--- src/rtl/tnn_feature_loader_pkg.sv ---
// Shared definitions for the TNN feature loaders: default geometry,
// controller state encoding and quantizer rounding/shift constants.
package tnn_feature_loader_pkg;

   localparam int unsigned TNN_NUM_FEAT = 6;
   localparam int unsigned TNN_RAW_W    = 8;
   localparam int unsigned TNN_Q_W      = 3;

   // Quantizer constants for the default geometry.
   localparam int unsigned TNN_Q_SHIFT  = TNN_RAW_W - TNN_Q_W;
   localparam int unsigned TNN_Q_HALF   = 1 << (TNN_Q_SHIFT - 1);

   typedef enum logic [0:0] {
      COLLECT  = 1'b0,
      WAIT_OUT = 1'b1
   } loader_state_e;

   // Right shift that maps a raw value onto the quantized range.
   function automatic int unsigned q_shift(input int unsigned raw_w, input int unsigned q_w);
      return raw_w - q_w;
   endfunction

   // Half an LSB of the quantized value, added before the shift (round-half-up).
   function automatic int unsigned q_half(input int unsigned raw_w, input int unsigned q_w);
      return (raw_w > q_w) ? (1 << (raw_w - q_w - 1)) : 0;
   endfunction

endpackage

--- src/rtl/tnn_feature_loader_if.sv ---
// Handshake bundle between a feature source / vector sink and the loader.
// The master side drives raw beats and vec_ready; the slave side is the loader.
interface tnn_feature_loader_if
   import tnn_feature_loader_pkg::*;
#(
   parameter int unsigned NUM_FEAT = TNN_NUM_FEAT,
   parameter int unsigned RAW_W    = TNN_RAW_W,
   parameter int unsigned Q_W      = TNN_Q_W
) ();

   logic                      feat_valid;
   logic                      feat_ready;
   logic [RAW_W-1:0]          feat_data;
   logic                      feat_last;
   logic                      vec_valid;
   logic                      vec_ready;
   logic [NUM_FEAT*Q_W-1:0]   vec_data;
   logic                      err_frame;
   logic [15:0]               vec_cnt;

   modport master (
      output feat_valid, feat_data, feat_last, vec_ready,
      input  feat_ready, vec_valid, vec_data, err_frame, vec_cnt
   );

   modport slave (
      input  feat_valid, feat_data, feat_last, vec_ready,
      output feat_ready, vec_valid, vec_data, err_frame, vec_cnt
   );

endinterface

--- src/rtl/tnn_feat_quant.sv ---
// Combinational feature quantizer: round-half-up, shift down to Q_W bits,
// saturate at the top code.
module tnn_feat_quant
   import tnn_feature_loader_pkg::*;
#(
   parameter int unsigned RAW_W = TNN_RAW_W,
   parameter int unsigned Q_W   = TNN_Q_W
) (
   input  logic [RAW_W-1:0] i_raw,
   output logic [Q_W-1:0]   o_q
);

   localparam int unsigned SHIFT = q_shift(RAW_W, Q_W);
   localparam int unsigned HALF  = q_half(RAW_W, Q_W);
   localparam int unsigned Q_MAX = (1 << Q_W) - 1;

   // One extra bit keeps the rounding carry out of 0xFF-style inputs.
   logic [RAW_W:0] w_sum;
   logic [RAW_W:0] w_shr;

   // Round, shift and clamp.
   always_comb begin
      w_sum = {1'b0, i_raw} + (RAW_W+1)'(HALF);
      w_shr = w_sum >> SHIFT;
      if (w_shr > (RAW_W+1)'(Q_MAX)) begin
         o_q = '1;
      end else begin
         o_q = w_shr[Q_W-1:0];
      end
   end

endmodule

--- src/rtl/tnn_feature_loader.sv ---
// Collects NUM_FEAT raw feature beats, quantizes each into an assembly
// register and hands the packed vector to the classifier through a
// one-entry registered output stage. Bad framing drops the partial vector.
module tnn_feature_loader
   import tnn_feature_loader_pkg::*;
#(
   parameter int unsigned NUM_FEAT = TNN_NUM_FEAT,
   parameter int unsigned RAW_W    = TNN_RAW_W,
   parameter int unsigned Q_W      = TNN_Q_W
) (
   input  logic                  clk,
   input  logic                  rst,
   tnn_feature_loader_if.slave   bus
);

   localparam int unsigned      IDX_W    = (NUM_FEAT > 1) ? $clog2(NUM_FEAT) : 1;
   localparam logic [IDX_W-1:0] LAST_IDX = IDX_W'(NUM_FEAT - 1);
   localparam int unsigned      VEC_W    = NUM_FEAT * Q_W;

   loader_state_e    r_state;
   loader_state_e    w_state_nxt;
   logic [IDX_W-1:0] r_beat_idx;
   logic [IDX_W-1:0] w_idx_nxt;
   logic [VEC_W-1:0] r_asm;
   logic [VEC_W-1:0] w_asm_nxt;
   logic [VEC_W-1:0] r_vec_data;
   logic             r_vec_valid;
   logic             r_err_frame;
   logic [15:0]      r_vec_cnt;

   logic [Q_W-1:0]   w_q;
   logic             w_feat_ready;
   logic             w_beat;
   logic             w_drain;
   logic             w_at_last;
   logic             w_err;
   logic             w_final;
   logic             w_out_free;
   logic             w_load;

   tnn_feat_quant #(
      .RAW_W (RAW_W),
      .Q_W   (Q_W)
   ) u_quant (
      .i_raw (bus.feat_data),
      .o_q   (w_q)
   );

   assign w_feat_ready = (r_state == COLLECT) && !rst;
   assign w_beat       = bus.feat_valid && w_feat_ready;
   assign w_drain      = r_vec_valid && bus.vec_ready;
   assign w_at_last    = (r_beat_idx == LAST_IDX);
   assign w_err        = w_beat && (bus.feat_last != w_at_last);
   assign w_final      = w_beat && bus.feat_last && w_at_last;
   assign w_out_free   = !r_vec_valid || w_drain;

   assign bus.feat_ready = w_feat_ready;
   assign bus.vec_valid  = r_vec_valid;
   assign bus.vec_data   = r_vec_data;
   assign bus.err_frame  = r_err_frame;
   assign bus.vec_cnt    = r_vec_cnt;

   // Assembly contents including the beat landing this cycle, so the final
   // beat can go straight to the output register without an extra cycle.
   always_comb begin
      w_asm_nxt = r_asm;
      if (w_beat) begin
         w_asm_nxt[r_beat_idx*Q_W +: Q_W] = w_q;
      end
   end

   // Controller next state, beat index and output-load decision.
   always_comb begin
      w_state_nxt = r_state;
      w_idx_nxt   = r_beat_idx;
      w_load      = 1'b0;
      unique case (r_state)
         COLLECT: begin
            if (w_err) begin
               w_idx_nxt = '0;
            end else if (w_final) begin
               w_idx_nxt = '0;
               if (w_out_free) begin
                  w_load = 1'b1;
               end else begin
                  w_state_nxt = WAIT_OUT;
               end
            end else if (w_beat) begin
               w_idx_nxt = r_beat_idx + 1'b1;
            end
         end
         WAIT_OUT: begin
            if (w_drain) begin
               w_load      = 1'b1;
               w_state_nxt = COLLECT;
            end
         end
         default: begin
            w_state_nxt = COLLECT;
            w_idx_nxt   = '0;
         end
      endcase
   end

   // Controller state register.
   always_ff @(posedge clk) begin
      if (rst) begin
         r_state <= COLLECT;
      end else begin
         r_state <= w_state_nxt;
      end
   end

   // Beat index and assembly register.
   always_ff @(posedge clk) begin
      if (rst) begin
         r_beat_idx <= '0;
         r_asm      <= '0;
      end else begin
         r_beat_idx <= w_idx_nxt;
         r_asm      <= w_asm_nxt;
      end
   end

   // Output stage: a refill in the drain cycle keeps vec_valid high.
   always_ff @(posedge clk) begin
      if (rst) begin
         r_vec_data  <= '0;
         r_vec_valid <= 1'b0;
      end else if (w_load) begin
         r_vec_data  <= w_asm_nxt;
         r_vec_valid <= 1'b1;
      end else if (w_drain) begin
         r_vec_valid <= 1'b0;
      end
   end

   // Framing-error pulse and delivered-vector counter.
   always_ff @(posedge clk) begin
      if (rst) begin
         r_err_frame <= 1'b0;
         r_vec_cnt   <= '0;
      end else begin
         r_err_frame <= w_err;
         if (w_drain) begin
            r_vec_cnt <= r_vec_cnt + 16'd1;
         end
      end
   end

endmodule

--- src/flat_wrapper.sv ---
// flat-port wrapper written by rule: the top's interface ports become plain ports
module tnn_feature_loader_flat import tnn_feature_loader_pkg::*;
#(
   parameter int unsigned NUM_FEAT = TNN_NUM_FEAT,
   parameter int unsigned RAW_W    = TNN_RAW_W,
   parameter int unsigned Q_W      = TNN_Q_W
)
  (clk, rst, bus_feat_valid, bus_feat_data, bus_feat_last, bus_vec_ready, bus_feat_ready, bus_vec_valid, bus_vec_data, bus_err_frame, bus_vec_cnt);
  tnn_feature_loader_if #(.NUM_FEAT(NUM_FEAT), .RAW_W(RAW_W), .Q_W(Q_W)) bus_i ();
  input  logic clk;
  input  logic rst;
  input wire logic [$bits(bus_i.feat_valid)-1:0] bus_feat_valid;
  input wire logic [$bits(bus_i.feat_data)-1:0] bus_feat_data;
  input wire logic [$bits(bus_i.feat_last)-1:0] bus_feat_last;
  input wire logic [$bits(bus_i.vec_ready)-1:0] bus_vec_ready;
  output wire logic [$bits(bus_i.feat_ready)-1:0] bus_feat_ready;
  output wire logic [$bits(bus_i.vec_valid)-1:0] bus_vec_valid;
  output wire logic [$bits(bus_i.vec_data)-1:0] bus_vec_data;
  output wire logic [$bits(bus_i.err_frame)-1:0] bus_err_frame;
  output wire logic [$bits(bus_i.vec_cnt)-1:0] bus_vec_cnt;
  assign bus_i.feat_valid = bus_feat_valid;
  assign bus_i.feat_data = bus_feat_data;
  assign bus_i.feat_last = bus_feat_last;
  assign bus_i.vec_ready = bus_vec_ready;
  assign bus_feat_ready = bus_i.feat_ready;
  assign bus_vec_valid = bus_i.vec_valid;
  assign bus_vec_data = bus_i.vec_data;
  assign bus_err_frame = bus_i.err_frame;
  assign bus_vec_cnt = bus_i.vec_cnt;
  tnn_feature_loader #(.NUM_FEAT(NUM_FEAT), .RAW_W(RAW_W), .Q_W(Q_W)) u_core (.clk(clk), .rst(rst), .bus(bus_i));
endmodule
--- config.mk ---
export PLATFORM = ihp-sg13g2
export DESIGN_NAME = tnn_feature_loader_flat
export DESIGN_NICKNAME = d
export VERILOG_FILES = /design/src/rtl/tnn_feature_loader_pkg.sv /design/src/rtl/tnn_feature_loader_if.sv /design/src/rtl/tnn_feat_quant.sv /design/src/rtl/tnn_feature_loader.sv /design/src/flat_wrapper.sv
export SDC_FILE = /design/constraint.sdc
export NUM_CORES = 1
export LEC_CHECK = 0
export BUFFER_PORTS_ARGS = -buffer_cell sg13g2_buf_4
export CELL_PAD_IN_SITES_DETAIL_PLACEMENT = 1
export CELL_PAD_IN_SITES_GLOBAL_PLACEMENT = 1
export CORE_ASPECT_RATIO = 1.2
export CORE_MARGIN = 24
export CORE_UTILIZATION = 41
export CTS_CLUSTER_DIAMETER = 60
export DETAILED_ROUTE_END_ITERATION = 6
export PLACE_DENSITY_LB_ADDON = 0.1
export SLEW_MARGIN = 20
export SYNTH_ARGS = -nofsm -noshare
export SYNTH_HDL_FRONTEND = slang
export SYNTH_SLANG_ARGS = --single-unit
--- constraint.sdc ---
create_clock -name clk -period 1.15 [get_ports clk]
set_input_delay 0.23 -clock clk [delete_from_list [all_inputs] [get_ports clk]]
set_output_delay 0.23 -clock clk [all_outputs]
set_load 0.005 [all_outputs]
--- ihp-sg13g2_excerpts/config.mk ---
# From ihp-sg13g2/config.mk (excerpt)
# A value set with ?= is a default, which the design's own settings replace.
export DONT_USE_CELLS += \
sg13g2_lgcp_1 \
sg13g2_sighold \
sg13g2_slgcp_1 \
sg13g2_dfrbp_2
export CORE_MARGIN ?= 17.5
export PLACE_DENSITY ?= 0.65
export MIN_ROUTING_LAYER    ?= Metal2
export MAX_ROUTING_LAYER    ?= Metal5
--- ihp-sg13g2_excerpts/tech.lef ---
# From ihp-sg13g2/lef/sg13g2_tech.lef (excerpt)
LAYER Metal1
  TYPE ROUTING ;
  DIRECTION HORIZONTAL ;
  PITCH 0.42 ;
  WIDTH 0.16 ;
END Metal1
LAYER Metal2
  TYPE ROUTING ;
  DIRECTION VERTICAL ;
  PITCH 0.48 ;
  WIDTH 0.20 ;
END Metal2
LAYER Metal3
  TYPE ROUTING ;
  DIRECTION HORIZONTAL ;
  PITCH 0.42 ;
  WIDTH 0.20 ;
END Metal3
LAYER Metal4
  TYPE ROUTING ;
  DIRECTION VERTICAL ;
  PITCH 0.48 ;
  WIDTH 0.20 ;
END Metal4
LAYER Metal5
  TYPE ROUTING ;
  DIRECTION HORIZONTAL ;
  PITCH 0.42 ;
  WIDTH 0.20 ;
END Metal5
# From ihp-sg13g2/lef/sg13g2_stdcell.lef (excerpt)
SITE CoreSite
  CLASS CORE ;
  SIZE 0.48 BY 3.78 ;
END CoreSite
--- ihp-sg13g2_excerpts/setRC.tcl ---
# From ihp-sg13g2/setRC.tcl (excerpt)
# kohm/um and pF/um, for estimates until the routed wires are extracted.
set_layer_rc -layer Metal2 -resistance 2.53519E-03 -capacitance 1.69121E-04
set_layer_rc -layer Metal3 -resistance 1.54329E-03 -capacitance 1.82832E-04
set_layer_rc -layer Metal4 -resistance 6.31424E-04 -capacitance 1.66454E-04
set_layer_rc -layer Metal5 -resistance 6.84051E-04 -capacitance 8.57431E-05
set_wire_rc -signal -resistance 2.07259E-03 -capacitance 1.73072E-04
set_wire_rc -clock -resistance 2.48603E-03 -capacitance 1.44812E-04
--- ihp-sg13g2_excerpts/cells.lib ---
/* An excerpt, not the whole library; the values are those that the flow read. Cells: for some kinds
   of gate, the type with the most instances after synthesis of the first run. Some cells of the
   worst setup path after layout of the first run are included. Delay tables are given for some arcs
   of that path, cut to the rows and columns near its slews and loads. Further tables are examples,
   with their first few index points only. Other cells, attributes and tables are omitted. */
/* ihp-sg13g2/lib/sg13g2_stdcell_typ_1p20V_25C.lib */
library (sg13g2_stdcell_typ_1p20V_25C) {
  delay_model : table_lookup;
  capacitive_load_unit (1,pf);
  leakage_power_unit : "1pW";
  time_unit : "1ns";
  voltage_unit : "1V";
  nom_temperature : 25;
  nom_voltage : 1.2;
  operating_conditions (sg13g2_stdcell_typ_1p20V_25C) {
    process : 1;
    temperature : 25;
    voltage : 1.2;
  }
  power_lut_template (POWER_7x7ds1) {
    variable_1 : input_transition_time;
    variable_2 : total_output_net_capacitance;
  }
  lu_table_template (TIMING_DELAY_7x7ds1) {
    variable_1 : input_net_transition;
    variable_2 : total_output_net_capacitance;
  }
  power_lut_template (passive_POWER_7x1ds1) {
    variable_1 : input_transition_time;
  }
  cell (sg13g2_a21oi_2) {
    area : 14.5152;
    pin (Y) {
      direction : "output";
      function : "!((A1*A2)+B1)";
      timing () {
        related_pin : "A1";
        timing_sense : negative_unate;
        timing_type : combinational;
        cell_rise (TIMING_DELAY_7x7ds1) {
          index_1 ("0.0186, 0.0966, 0.174");
          index_2 ("0.001, 0.0468");
          values ( \
            "0.0426892, 0.17852", \
            "0.0672979, 0.210893", \
            "0.0802396, 0.238021" \
          );
        }
      }
    }
    pin (A1) {
      direction : "input";
      capacitance : 0.00581304;
    }
    pin (A2) {
      direction : "input";
      capacitance : 0.00608028;
    }
    pin (B1) {
      direction : "input";
      capacitance : 0.00564011;
    }
  }
  cell (sg13g2_and2_1) {
    area : 9.072;
    pin (X) {
      direction : "output";
      function : "(A*B)";
      timing () {
        related_pin : "A";
        timing_sense : positive_unate;
        timing_type : combinational;
        cell_rise (TIMING_DELAY_7x7ds1) {
          index_1 ("0.0186, 0.0966");
          index_2 ("0.001, 0.0234, 0.039");
          values ( \
            "0.0662975, 0.135082, 0.178785", \
            "0.0984872, 0.168245, 0.211872" \
          );
        }
      }
    }
    pin (A) {
      direction : "input";
      capacitance : 0.00254256;
    }
    pin (B) {
      direction : "input";
      capacitance : 0.00253612;
    }
  }
  cell (sg13g2_buf_2) {
    area : 9.072;
    pin (X) {
      direction : "output";
      function : "A";
      timing () {
        related_pin : "A";
        timing_sense : positive_unate;
        timing_type : combinational;
        cell_rise (TIMING_DELAY_7x7ds1) {
          index_1 ("0.0186, 0.0966, 0.174");
          index_2 ("0.001, 0.0468, 0.078");
          values ( \
            "0.0560683, 0.126202, 0.169967", \
            "0.0935084, 0.164723, 0.20844", \
            "0.117733, 0.190429, 0.234213" \
          );
        }
      }
    }
    pin (A) {
      direction : "input";
      capacitance : 0.00261926;
    }
  }
  cell (sg13g2_dfrbpq_1) {
    area : 48.9888;
    cell_leakage_power : 510.516;
    pin (Q) {
      direction : "output";
      function : "IQ";
    }
    pin (CLK) {
      direction : "input";
      capacitance : 0.00276968;
      internal_power () {
        rise_power (passive_POWER_7x1ds1) {
          index_1 ("0.0186, 0.0966");
          values ( \
            "0.0110468, 0.0106605" \
          );
        }
      }
    }
    pin (D) {
      direction : "input";
      capacitance : 0.00141962;
    }
    pin (RESET_B) {
      direction : "input";
      capacitance : 0.00508666;
    }
    ff (IQ,IQN) {
      clear : "RESET_B'";
      clocked_on : "CLK";
      next_state : "D";
    }
  }
  cell (sg13g2_mux2_1) {
    area : 18.144;
    cell_leakage_power : 246.339;
    pin (X) {
      direction : "output";
      function : "(!S*A0)+(S*A1)";
      internal_power () {
        related_pin : "S";
        rise_power (POWER_7x7ds1) {
          index_1 ("0.0186, 0.0966, 0.174");
          index_2 ("0.001, 0.0234");
          values ( \
            "0.00907677, 0.00945737", \
            "0.00898543, 0.00934673", \
            "0.00895423, 0.00924473" \
          );
        }
      }
    }
    pin (A0) {
      direction : "input";
      capacitance : 0.00278055;
    }
    pin (A1) {
      direction : "input";
      capacitance : 0.00288461;
    }
    pin (S) {
      direction : "input";
      capacitance : 0.00505031;
    }
  }
  cell (sg13g2_nand2_1) {
    area : 7.2576;
    cell_leakage_power : 81.2456;
    pin (Y) {
      direction : "output";
      function : "!(A*B)";
    }
    pin (A) {
      direction : "input";
      capacitance : 0.00288593;
    }
    pin (B) {
      direction : "input";
      capacitance : 0.00297812;
    }
  }
  cell (sg13g2_nand2_2) {
    area : 10.8864;
    pin (Y) {
      direction : "output";
      function : "!(A*B)";
      timing () {
        related_pin : "A";
        timing_sense : negative_unate;
        timing_type : combinational;
        cell_fall (TIMING_DELAY_7x7ds1) {
          index_1 ("0.0186, 0.0966");
          index_2 ("0.001, 0.0468");
          values ( \
            "0.027759, 0.128487", \
            "0.0486642, 0.169885" \
          );
        }
      }
    }
    pin (A) {
      direction : "input";
      capacitance : 0.00559162;
    }
    pin (B) {
      direction : "input";
      capacitance : 0.00571313;
    }
  }
  cell (sg13g2_nor2_1) {
    area : 7.2576;
    cell_leakage_power : 82.9235;
    pin (Y) {
      direction : "output";
      function : "!(A+B)";
    }
    pin (A) {
      direction : "input";
      capacitance : 0.00304068;
    }
    pin (B) {
      direction : "input";
      capacitance : 0.00291906;
    }
  }
}
==> Use of the excerpt's cells after synthesis of the first run <==
{ "synth_cell_usage": {"columns": ["cell", "count", "total_area_um2"], "rows": [
  ["dfrbpq_1", 58, 2841.4],
  ["nor2_1", 46, 333.8],
  ["nand2_1", 21, 152.4],
  ["mux2_1", 19, 344.7],
  ["and2_1", 4, 36.3],
  ["a21oi_2", 1, 14.5],
  ["other types (19)", 109, 1237.4],
  ["all cells", 258, 4960.5]
]} }

==> Cell delays on the worst setup path of the routed design of the first run <==
Extracted parasitics: loads include the wires, and delays are computed at the effective capacitance, not at the whole load.
{ "layout_launch": {"path_type": "reg2reg", "launch_clock_arrival_ns": 0.3311} }
{ "layout_arcs": {"columns": ["cell", "pins", "edges", "input_wire_delay_ns", "input_slew_ns", "load_cap_pF", "arc_delay_ns", "out_arrival_ns"], "rows": [
  ["dfrbpq_1", "CLK->Q", "rise->rise", 0.0000, 0.0314, 0.0142, 0.2007, 0.5318],
  ["and2_1", "A->X", "rise->rise", 0.0001, 0.0660, 0.0040, 0.0952, 0.6271],
  ["nand4_1", "D->Y", "rise->fall", 0.0000, 0.0311, 0.0113, 0.1689, 0.7960],
  ["buf_1", "A->X", "fall->fall", 0.0001, 0.1550, 0.0072, 0.1164, 0.9126],
  ["a21oi_2", "A2->Y", "fall->rise", 0.0000, 0.0354, 0.0253, 0.1288, 1.0414],
  ["buf_2", "A->X", "rise->rise", 0.0003, 0.1282, 0.0148, 0.1251, 1.1669],
  ["nand2_2", "A->Y", "rise->fall", 0.0001, 0.0443, 0.0102, 0.0562, 1.2231],
  ["a21oi_2", "A1->Y", "fall->rise", 0.0001, 0.0450, 0.0063, 0.0671, 1.2903]
]} }
{ "layout_capture": {"arrival_time_ns": 1.2904, "required_time_ns": 1.3525, "slack_ns": 0.0621} }

==> results of run 1 <==
## layout by cell type (no fill, tap or decap), drive strengths merged
master / count
nand2b: 1
a21oi: 12
a21o: 3
nor2b: 21
xor2: 10
and2: 4
a22oi: 1
nand2: 21
inv: 9
buf: 109
nand4: 8
dfrbpq: 58
xnor2: 7
nand3: 7
and4: 7
mux2: 19
tiehi: 58
o21ai: 1
nor2: 47
nor3: 17
## critical path, delay by kind of cell (launching register included)
| kind | cells | cell delay, ns |
|---|---|---|
| simple gates | 3 | 0.33 |
| buf+inv | 2 | 0.25 |
| flops | 1 | 0.20 |
| compound gates | 2 | 0.20 |
## worst paths after layout
kind / startpoint / end / depth (start not counted)
max: u_core.r_beat_idx[2]$_SDFFE_PP0P_ / u_core.bus.vec_data[5]$_SDFFE_PP0P_ / 7
max reg2reg: u_core.r_beat_idx[2]$_SDFFE_PP0P_ / u_core.bus.vec_data[5]$_SDFFE_PP0P_ / 7
min reg2reg: u_core.bus.vec_data[6]$_SDFFE_PP0P_ / u_core.bus.vec_data[6]$_SDFFE_PP0P_ / 2
min: bus_feat_valid / u_core.bus.vec_valid$_SDFFE_PP0P_ / 4
## state kept, by name (all words and copies together), names as in the netlist
register	cells
u_core.r_asm	18
u_core.bus.vec_cnt	16
u_core.bus.vec_data	18
u_core.bus.vec_valid	1
u_core.r_beat_idx	3
u_core.r_state	1
u_core.bus.err_frame	1
## area by class of cell
class                           instances  share of cell area (%)
Clock buffer                           17                    5.70
Clock inverter                          6                   0.475
Inverter                                3                   0.237
Multi-Input combinational cell        186                    30.3
Sequential cell                        58                    41.3
Tie cell                               58                    6.12
Timing Repair Buffer                   92                    15.8
## layer usage
layer | share of wire, % | up-vias | GRT usage (%) | routed length, um
Metal1 | - | 1181 | - | -
Metal2 | 61 | 914 | 15.6 | 5780
Metal3 | 38 | 20 | 7.88 | 3620
Metal4 | 1.6 | 0 | 0.110 | 154
Metal5 | 0 | - | 0 | 0
## per-stage QoR
| step | instance area [sq um] | TNS [ns] | util (%) | setup WS [ns] | total power [mW] |
|---|---|---|---|---|---|
| final | 6880 | 0 | 58.5 | 0.0621 | 4.53 |
| after global routing | 6880 | -0.575 | 58.5 | -0.0464 | 4.68 |
| after global placement | 6330 | -0.251 | 53.9 | -0.0413 | 2.90 |
| after CTS | 6760 | 0 | 57.5 | 0.000863 | 4.57 |
| after floorplan | 5420 | -0.00795 | - | -0.00345 | 2.85 |
| after detailed placement | 6330 | -0.514 | 53.9 | -0.0518 | 2.90 |
## cells by family (layout without fill, tap and decap cells)
kind of cell | count (synthesis) | in the layout | synth area share (%)
mux | 19 | 19 | 6.95
flops | 58 | 58 | 57.3
compound gates | 17 | 17 | 3.47
simple gates | 133 | 133 | 24.4
other cells | 1 | 58 | 0.146
buf+inv | 13 | 118 | 2.74
xor+xnor | 17 | 17 | 4.97
## timing repair
action                     in CTS  in global routing
pin swaps                       1                 11
setup endpoints to repair       2                 29
resized for setup               1                 27
setup buffers                   0                  1
## power breakdown
part	switching, mW	total [mW]	internal, mW
Combinational	0.0857	0.138	0.0521
Clock	0.587	1.65	1.06
Sequential	0.00187	2.74	2.74
==> summary.txt, run 1 <==
Placed design
  – Inst Count DP: 396
  – Port buffer count: 45
  – GP Congestion: 0.516
  – Final HPWL DP: 7370 um

Route
  – Residual DRC count: 0
  – ANT nets after route: 0
  – Vias per cell: 5.04
  – Drt first-iter violations: 80
  – Final wirelength: 9560 um
  – DR WL/cell: 22.8 um
  – Via count: 2115
  – First-pass iteration count of the detailed router: 4

Timing
  – RSZ-0062 raised after global routing: true
  – Min cycle time layout: 1.09 ns
  – Rel. slew slack: 91.3%
  – Hold slack: 0.196 ns
  – Final slew viol count: 0
  – Fin crit share: 94.6%
  – Hold violation count in the final report: 0
  – Max Clk Rate: 0.919 GHz
  – Skew final: 0.00479 ns
  – Measured slew at the worst slew-check pin: 0.218 ns
  – Setup Viol. Count Final: 0
  – Max-fanout violation count: 1

Clock tree
  – Root buf cell: buf_4
  – Post-CTS Hold Fix Bufs: 0
  – Num CTS Buffers: 17
  – Clock buffer depth: 2
  – Max H-tree Level: 4
  – CTS tree: done
  – Clock Pin Slew Worst Setup and Hold Paths: 0.03 ns
  – Worst-Skew Late Latency: 0.33 ns
  – TritonCTS Sinks: 58

Yosys
  – Cells after synthesis: 258
  – Syn Std Cell Area: 4960 sq um
  – Synth cell count leaders: 58 x dfrbpq_1, 46 x nor2_1, 21 x nand2_1, 21 x nor2b_1, 19 x mux2_1
  – Warnings, synthesis: 1
  – Sequential cell area fraction in the yosys report: 57.3%
  – Area share of the largest cell type after synthesis: 57.3%
  – Leading area contributor after synthesis: dfrbpq_1
  – Synth top area cells: dfrbpq_1 57%, mux2_1 6.9%, nor2_1 6.7%
  – Most common cell in the netlist: dfrbpq_1
  – Synthesized area per cell: 19.2 sq um
  – FF+latch count, synth: 58
  – Main flop type after synthesis: dfrbpq_1
  – Synth cell types: 25

Layout
  – Filler Cell Count: 763
  – Register Area: 2840 sq um
  – Area occupied by multi-input gates: 2090 sq um
  – Share of cells above drive strength 1: 27.9%
  – Fin cells: 420
  – # nets final: 429
  – ANT cells: 0
  – Area Overhead vs Synth: 38.7%

Run status
  – Failing checks: max-fanout violations
  – Status: finished with violations

Setup path
  – Required time of the critical path: 1.35 ns
  – Critical path endpoint category: register
  – CP Cell Sequence: and2_1, nand4_1, buf_1, a21oi_2, buf_2, nand2_2, a21oi_2
  – CP max stage delay: 0.20 ns
  – Startpoint Class: register
  – Critical Path Fanout Max: 4
  – R2r setup slk: 0.06 ns
  – Critical path's most frequent cell: a21oi_2
  – CP max-delay cell: dfrbpq_1
  – Critical Path AT: 1.29 ns
  – Crit Path Category: register to register

GRT
  – Pin count of the biggest net entering global routing: 17
  – Initial antenna violation count: 0
  – First-pass GRT wire length: 15500 um
  – Total gr overflow: 0
  – Tot GR Track Use: 5.67%
  – Vias in the first global route: 2359

Power and ir drop
  – Worst VDD drop: 0.00885 V
  – Leakage Power: 309 nW
  – Power density cells: 659 nW/um^2

Floorplan
  – Die Y: 168 um
  – Initial core utilization: 42.2%
  – Row cnt: 31
  – Die Footprint: 25000 sq um
  – Tapcell count: 0
  – I/O pin cnt: 50
  – Core area: 11800 sq um
  – Die X: 148 um

Worst hold path
  – Hold Crit Class: input port to register

Job
  – Maxcap violations: 0
Note: power is estimated with default switching activity, not from simulation.
==> run 2, diff against run 1 <==
==> constraint.sdc (replaced) <==
create_clock -name clk -period 1 [get_ports clk]
set_input_delay 0.2 -clock clk [delete_from_list [all_inputs] [get_ports clk]]
set_output_delay 0.2 -clock clk [all_outputs]
set_load 0.005 [all_outputs]
==> summary.txt, run 2 (synthesis gave the netlist of run 1 again) <==
Route
  – Final wirelength: 10000 um (was 9560 um)
  – Drt first-iter violations: 104 (was 80)
  – Vias per cell: 4.95 (was 5.04)
  – ANT nets after route: 0 (unchanged)
  – Residual DRC count: 0 (unchanged)
  – Via count: 2232 (was 2115)
  – DR WL/cell: 22.2 um (was 22.8 um)
  – First-pass iteration count of the detailed router: 4 (unchanged)

Power and ir drop
  – Leakage Power: 280 nW (was 309 nW)
  – PnR Total Power: 5.39 mW (was 4.53 mW)
  – Worst VDD drop: 0.00805 V (was 0.00885 V)
  – Power density cells: 739 nW/um^2 (was 659 nW/um^2)

Clock tree
  – Worst-Skew Late Latency: 0.33 ns (about the same)
  – Clock Pin Slew Worst Setup and Hold Paths: 0.03 ns (about the same)
  – Post-CTS Hold Fix Bufs: 0 (unchanged)
  – Root buf cell: buf_4 (unchanged)
  – Clock buffer depth: 2 (unchanged)
  – Num CTS Buffers: 17 (unchanged)
  – CTS tree: done (unchanged)
  – Max H-tree Level: 4 (unchanged)
  – TritonCTS Sinks: 58 (unchanged)

Worst hold path
  – Hold Crit Class: input port to register (unchanged)

Timing
  – Setup TNS: -1.96 ns (was 0 ns)
  – Min cycle time layout: 1.10 ns (was 1.09 ns)
  – Rel. slew slack: 91.7% (was 91.3%)
  – Skew final: 0.00463 ns (was 0.00479 ns)
  – Measured slew at the worst slew-check pin: 0.209 ns (was 0.218 ns)
  – Max-fanout violation count: 1 (unchanged)
  – Fin crit share: 110% (was 94.6%)
  – RSZ-0062 raised after global routing: true (unchanged)
  – Setup Viol. Count Final: 29 (was 0)
  – Max Clk Rate: 0.906 GHz (was 0.919 GHz)
  – Final slew viol count: 0 (unchanged)
  – Hold violation count in the final report: 0 (unchanged)
  – Final WS setup: -0.103 ns (was 0.0621 ns)

Floorplan
  – Tapcell count: 0 (unchanged)
  – Row cnt: 31 (unchanged)
  – Die Y: 168 um (unchanged)
  – Initial core utilization: 42.2% (unchanged)
  – Core area: 11800 sq um (unchanged)
  – I/O pin cnt: 50 (unchanged)
  – Die Footprint: 25000 sq um (unchanged)
  – Die X: 148 um (unchanged)

GRT
  – First-pass GRT wire length: 15700 um (was 15500 um)
  – Tot GR Track Use: 5.72% (was 5.67%)
  – Total gr overflow: 0 (unchanged)
  – Vias in the first global route: 2405 (was 2359)
  – Initial antenna violation count: 0 (unchanged)
  – Pin count of the biggest net entering global routing: 17 (unchanged)

Layout
  – Share of cells above drive strength 1: 35.0% (was 27.9%)
  – Final Cell Area: 7300 sq um (was 6880 sq um)
  – ANT cells: 0 (unchanged)
  – Finished Core Util: 62.1% (was 58.5%)
  – Commonest non-fill, non-tap cell in the layout: tiehi (unchanged)
  – Area Overhead vs Synth: 47.1% (was 38.7%)
  – Most frequent cells in the layout: 58 x tiehi, 51 x buf_4, 50 x buf_1, 50 x dfrbpq_1, 30 x nor2_1 (was 58 x tiehi, 57 x dfrbpq_1, 50 x buf_4, 35 x nor2_1, 32 x buf_1)
  – # nets final: 451 (was 429)

Setup path
  – CP Cell Sequence: and2_1, nand4_1, buf_2, a21oi_2, buf_2, nand2_2, a21oi_2 (was and2_1, nand4_1, buf_1, a21oi_2, buf_2, nand2_2, a21oi_2)
  – Critical Path AT: 1.31 ns (was 1.29 ns)
  – Critical path endpoint category: register (unchanged)
  – Required time of the critical path: 1.20 ns (was 1.35 ns)
  – Startpoint Class: register (unchanged)
  – Critical Path Fanout Max: 5 (was 4)
  – WP buf/inv: 2 (unchanged)
  – Largest delay share family, worst path: simple AND/OR/NAND/NOR gates (unchanged)
  – CP max stage delay: 0.21 ns (was 0.20 ns)
  – Crit Path Category: register to register (unchanged)
  – CP max-delay cell: dfrbpq_2 (was dfrbpq_1)

Placed design
  – GP Congestion: 0.506 (was 0.516)
  – Final HPWL DP: 7410 um (was 7370 um)
  – Port buffer count: 45 (unchanged)
  – Placement Cell Area: 6520 sq um (was 6330 sq um)

Run status
  – Status: finished with violations (unchanged)
  – Failing checks: max-fanout violations, negative setup slack (was max-fanout violations)

Job
  – Maxcap violations: 0 (unchanged)
[run 2: cell types whose count changed in the layout (fill, tap and decap cells not counted), moves of 7 or more]
cell,delta
dfrbpq_2,+7
buf_2,+8
dfrbpq_1,-7
buf_1,+18
nand2_2,+9
nand2_1,-9
[run 2: path summary, 6_finish.rpt]
| path | slack (ns) | start | cells after the start | end |
|---|---|---|---|---|
| setup / recovery | -0.10 | u_core.r_beat_idx[2]$_SDFFE_PP0P_ | 7 | u_core.bus.vec_data[5]$_SDFFE_PP0P_ |
| hold / removal | 0.16 | rst | 3 | u_core.bus.vec_cnt[1]$_SDFFE_PP0P_ |
| setup reg to reg | -0.10 | u_core.r_beat_idx[2]$_SDFFE_PP0P_ | 7 | u_core.bus.vec_data[5]$_SDFFE_PP0P_ |
| hold reg to reg | 0.30 | u_core.bus.vec_data[17]$_SDFFE_PP0P_ | 2 | u_core.bus.vec_data[17]$_SDFFE_PP0P_ |
[run 2: metal layers]
layer,track usage [%],vias up,routed length (um)
Metal1,-,1229,-
Metal2,15.8,974,6160
Metal3,7.91,29,3630
Metal4,0.110,0,209
Metal5,0,-,0
[run 2: power by group]
part	switching (mW)	internal, mW
sequential	0.00226	3.15
combinational	0.105	0.0778
clock	0.729	1.32
total	0.836	4.55
[run 2: layout make-up]
type	instances	area, sq um
Clock inverter	6	32.7
Fill cell	768	4460
Sequential cell	58	2860
Timing Repair Buffer	114	1330
Inverter	3	16.3
Tie cell	58	421
Clock buffer	26	457
Multi-Input combinational cell	186	2180
[run 2: what timing repair did]
item,CTS,global route
endpoints found under the setup margin,44,56
setup buffers,7,5
resized for setup,31,23
pin swaps,23,23
[run 2: per-stage QoR]
| stage | setup slack (ns) | hold WS, ns | instances |
|---|---|---|---|
| floorplan | -0.125 | 0.282 | 315 |
| global placement | -0.138 | 0.287 | 408 |
| detailed placement | -0.163 | 0.290 | 408 |
| CTS | -0.0742 | 0.141 | 446 |
| global route | -0.227 | 0.145 | 451 |
| finish | -0.103 | 0.160 | 451 |
[run 2: worst min-delay path: stages]
cell and delay [ns]:
buf_4 0.07, buf_1 0.13, nor2_1 0.06
==> run 3, diff against run 2 <==
--- a/config.mk
+++ b/config.mk
@@ -10,7 +10,7 @@
 export CELL_PAD_IN_SITES_GLOBAL_PLACEMENT = 1
 export CORE_ASPECT_RATIO = 1.2
 export CORE_MARGIN = 24
-export CORE_UTILIZATION = 41
+export CORE_UTILIZATION = 49
 export CTS_CLUSTER_DIAMETER = 60
 export DETAILED_ROUTE_END_ITERATION = 6
 export PLACE_DENSITY_LB_ADDON = 0.1
==> constraint.sdc (replaced) <==
create_clock -name clk -period 1.3 [get_ports clk]
set_input_delay 0.26 -clock clk [delete_from_list [all_inputs] [get_ports clk]]
set_output_delay 0.26 -clock clk [all_outputs]
set_load 0.005 [all_outputs]
==> summary.txt, run 3 (synthesis gave the netlist of run 1 again) <==
Run status
  – Status: finished with violations (unchanged)
  – Failing checks: max-fanout violations (was max-fanout violations, negative setup slack)

Timing
  – RSZ-0062 raised after global routing: false (was true)
  – Final slew viol count: 0 (unchanged)
  – Setup Viol. Count Final: 0 (was 29)
  – Min cycle time layout: 1.19 ns (was 1.10 ns)
  – Measured slew at the worst slew-check pin: 0.265 ns (was 0.209 ns)
  – Rel. slew slack: 89.4% (was 91.7%)
  – Fin crit share: 91.4% (was 110%)
  – Max Clk Rate: 0.842 GHz (was 0.906 GHz)
  – Max-fanout violation count: 1 (unchanged)
  – Final WS setup: 0.112 ns (was -0.103 ns)
  – Setup TNS: 0 ns (was -1.96 ns)
  – Skew final: 0.00450 ns (was 0.00463 ns)
  – Hold violation count in the final report: 0 (unchanged)

Setup path
  – Startpoint Class: register (unchanged)
  – Required time of the critical path: 1.51 ns (was 1.20 ns)
  – Critical Path Fanout Max: 6 (was 5)
  – Crit Path Category: register to register (unchanged)
  – Reg2reg start: u_core.r_beat_idx[1]$_SDFFE_PP0P_ (was u_core.r_beat_idx[2]$_SDFFE_PP0P_)
  – CP startpoint: u_core.r_beat_idx[1]$_SDFFE_PP0P_ (was u_core.r_beat_idx[2]$_SDFFE_PP0P_)
  – Critical path endpoint category: register (unchanged)
  – Critical Path AT: 1.39 ns (was 1.31 ns)

Route
  – Final wirelength: 9690 um (was 10000 um)
  – Drt first-iter violations: 116 (was 104)
  – First-pass iteration count of the detailed router: 4 (unchanged)
  – Vias per cell: 5.22 (was 4.95)
  – Metal4 wire len: 261 um (was 209 um)
  – DR WL/cell: 24.2 um (was 22.2 um)
  – ANT nets after route: 0 (unchanged)
  – Residual DRC count: 0 (unchanged)
  – Routed length on Metal3: 3410 um (was 3630 um)
  – Via count: 2095 (was 2232)
  – DRT Metal2 WL: 5990 um (was 6160 um)

Power and ir drop
  – Part of the power in the clock network: 36.5% (was 38.0%)
  – Flop pwr share: 60.6% (was 58.6%)
  – Power density cells: 610 nW/um^2 (was 739 nW/um^2)
  – Comb pwr share: 2.8% (was 3.4%)
  – Net Sw Frac: 15.0% (was 15.5%)
  – Worst VDD drop: 0.00525 V (was 0.00805 V)
  – Int Pwr: 3.40 mW (was 4.55 mW)
  – Leakage Power: 195 nW (was 280 nW)
  – Net Sw Power: 600 uW (was 836 uW)

GRT
  – Total gr overflow: 0 (unchanged)
  – Initial antenna violation count: 0 (unchanged)
  – Vias in the first global route: 2255 (was 2405)
  – First-pass GRT wire length: 15300 um (was 15700 um)
  – Tot GR Track Use: 6.50% (was 5.72%)
  – Pin count of the biggest net entering global routing: 17 (unchanged)

Floorplan
  – Row cnt: 28 (was 31)
  – Core area: 9700 sq um (was 11800 sq um)
  – Die Y: 158 um (was 168 um)
  – I/O pin cnt: 50 (unchanged)
  – Die X: 140 um (was 148 um)
  – Initial core utilization: 51.1% (was 42.2%)
  – Die Footprint: 22100 sq um (was 25000 sq um)
  – Tapcell count: 0 (unchanged)

Clock tree
  – Root buf cell: buf_4 (unchanged)
  – Clock Pin Slew Worst Setup and Hold Paths: 0.03 ns (about the same)
  – TritonCTS Sinks: 58 (unchanged)
  – Max H-tree Level: 4 (unchanged)
  – Post-CTS setup buffer count: 0 (was 7)
  – Num CTS Buffers: 17 (unchanged)
  – Clock buffer depth: 2 (unchanged)
  – CTS tree: done (unchanged)
  – Worst-Skew Late Latency: 0.33 ns (about the same)

Layout
  – # nets final: 410 (was 451)
  – Final Cell Area: 6560 sq um (was 7300 sq um)
  – Area Overhead vs Synth: 32.2% (was 47.1%)
  – Share of cells above drive strength 1: 19.7% (was 35.0%)
  – Most frequent cells in the layout: 58 x dfrbpq_1, 58 x tiehi, 46 x nor2_1, 46 x buf_4, 23 x buf_1 (was 58 x tiehi, 51 x buf_4, 50 x buf_1, 50 x dfrbpq_1, 30 x nor2_1)
  – ANT cells: 0 (unchanged)

Worst hold path
  – Hold Crit Class: input port to register (unchanged)
  – Worst Hold Launch: rst (unchanged)

Placed design
  – GP Congestion: 0.510 (was 0.506)
  – Pre-CTS setup slack: 0.0320 ns (was -0.163 ns)
  – Placement Cell Area: 6130 sq um (was 6520 sq um)
  – Port buffer count: 45 (unchanged)
  – Final HPWL DP: 7480 um (was 7410 um)

Job
  – Maxcap violations: 0 (unchanged)
## run 3: cell types whose count changed in the layout (fill, tap and decap cells not counted), sizes merged
cell  delta
buf     -50
## run 3: metrics by stage
| step | total power, mW | hold WS, ns | instances | utilization (%) |
|---|---|---|---|---|
| finish | 4.00 | 0.0927 | 401 | 67.6 |
| global route | 4.14 | 0.0724 | 401 | 67.6 |
| CTS | 4.03 | 0.0837 | 401 | 67.6 |
| detailed placement | 2.56 | 0.294 | 378 | 63.2 |
| global placement | 2.56 | 0.291 | 378 | 63.2 |
| floorplan | 2.52 | 0.285 | 315 | - |
## run 3: metal layers
| layer | GRT usage, % | part of all wire [%] | vias to the layer above |
|---|---|---|---|
| Metal5 | 0 | 0.19 | - |
| Metal1 | - | - | 1145 |
| Metal4 | 0.0430 | 2.7 | 3 |
| Metal3 | 8.25 | 35 | 34 |
| Metal2 | 19.2 | 62 | 913 |
## run 3: cell type report
type | instances | area [sq um]
Clock buffer | 17 | 392
Clock inverter | 6 | 32.7
Fill cell | 616 | 3140
Inverter | 3 | 16.3
Multi-Input combinational cell | 186 | 1980
Sequential cell | 58 | 2840
Tie cell | 58 | 421
Timing Repair Buffer | 73 | 880
## run 3: critical path, cell delays in order (launching register included)
cell	delay (ns)
dfrbpq_1	0.22
nor2b_1	0.11
buf_1	0.14
and4_1	0.25
mux2_1	0.20
nor2_1	0.09
nor3_2	0.05
## run 3: path summary, 6_finish.rpt
kind / to / slack, ns / cells after the start
max: u_core.bus.vec_data[16]$_SDFFE_PP0P_ / 0.11 / 6
min: u_core.bus.vec_valid$_SDFFE_PP0P_ / 0.09 / 2
max reg2reg: u_core.bus.vec_data[16]$_SDFFE_PP0P_ / 0.11 / 6
min reg2reg: u_core.bus.vec_data[17]$_SDFFE_PP0P_ / 0.30 / 2
## run 3: what timing repair did
action / 4_1_cts / 5_1_grt
gates resized for setup: 0 / 0
setup endpoints to repair: 0 / 2
hold buffers: 0 / 0
## run 3: power groups by stage
stage	combinational (mW)	clock, mW	sequential, mW
after detailed placement	0.108	0	2.45
after floorplan	0.0679	0	2.45
after global routing	0.127	1.58	2.43
final	0.113	1.46	2.43
after CTS	0.109	1.49	2.43
after global placement	0.105	0	2.45
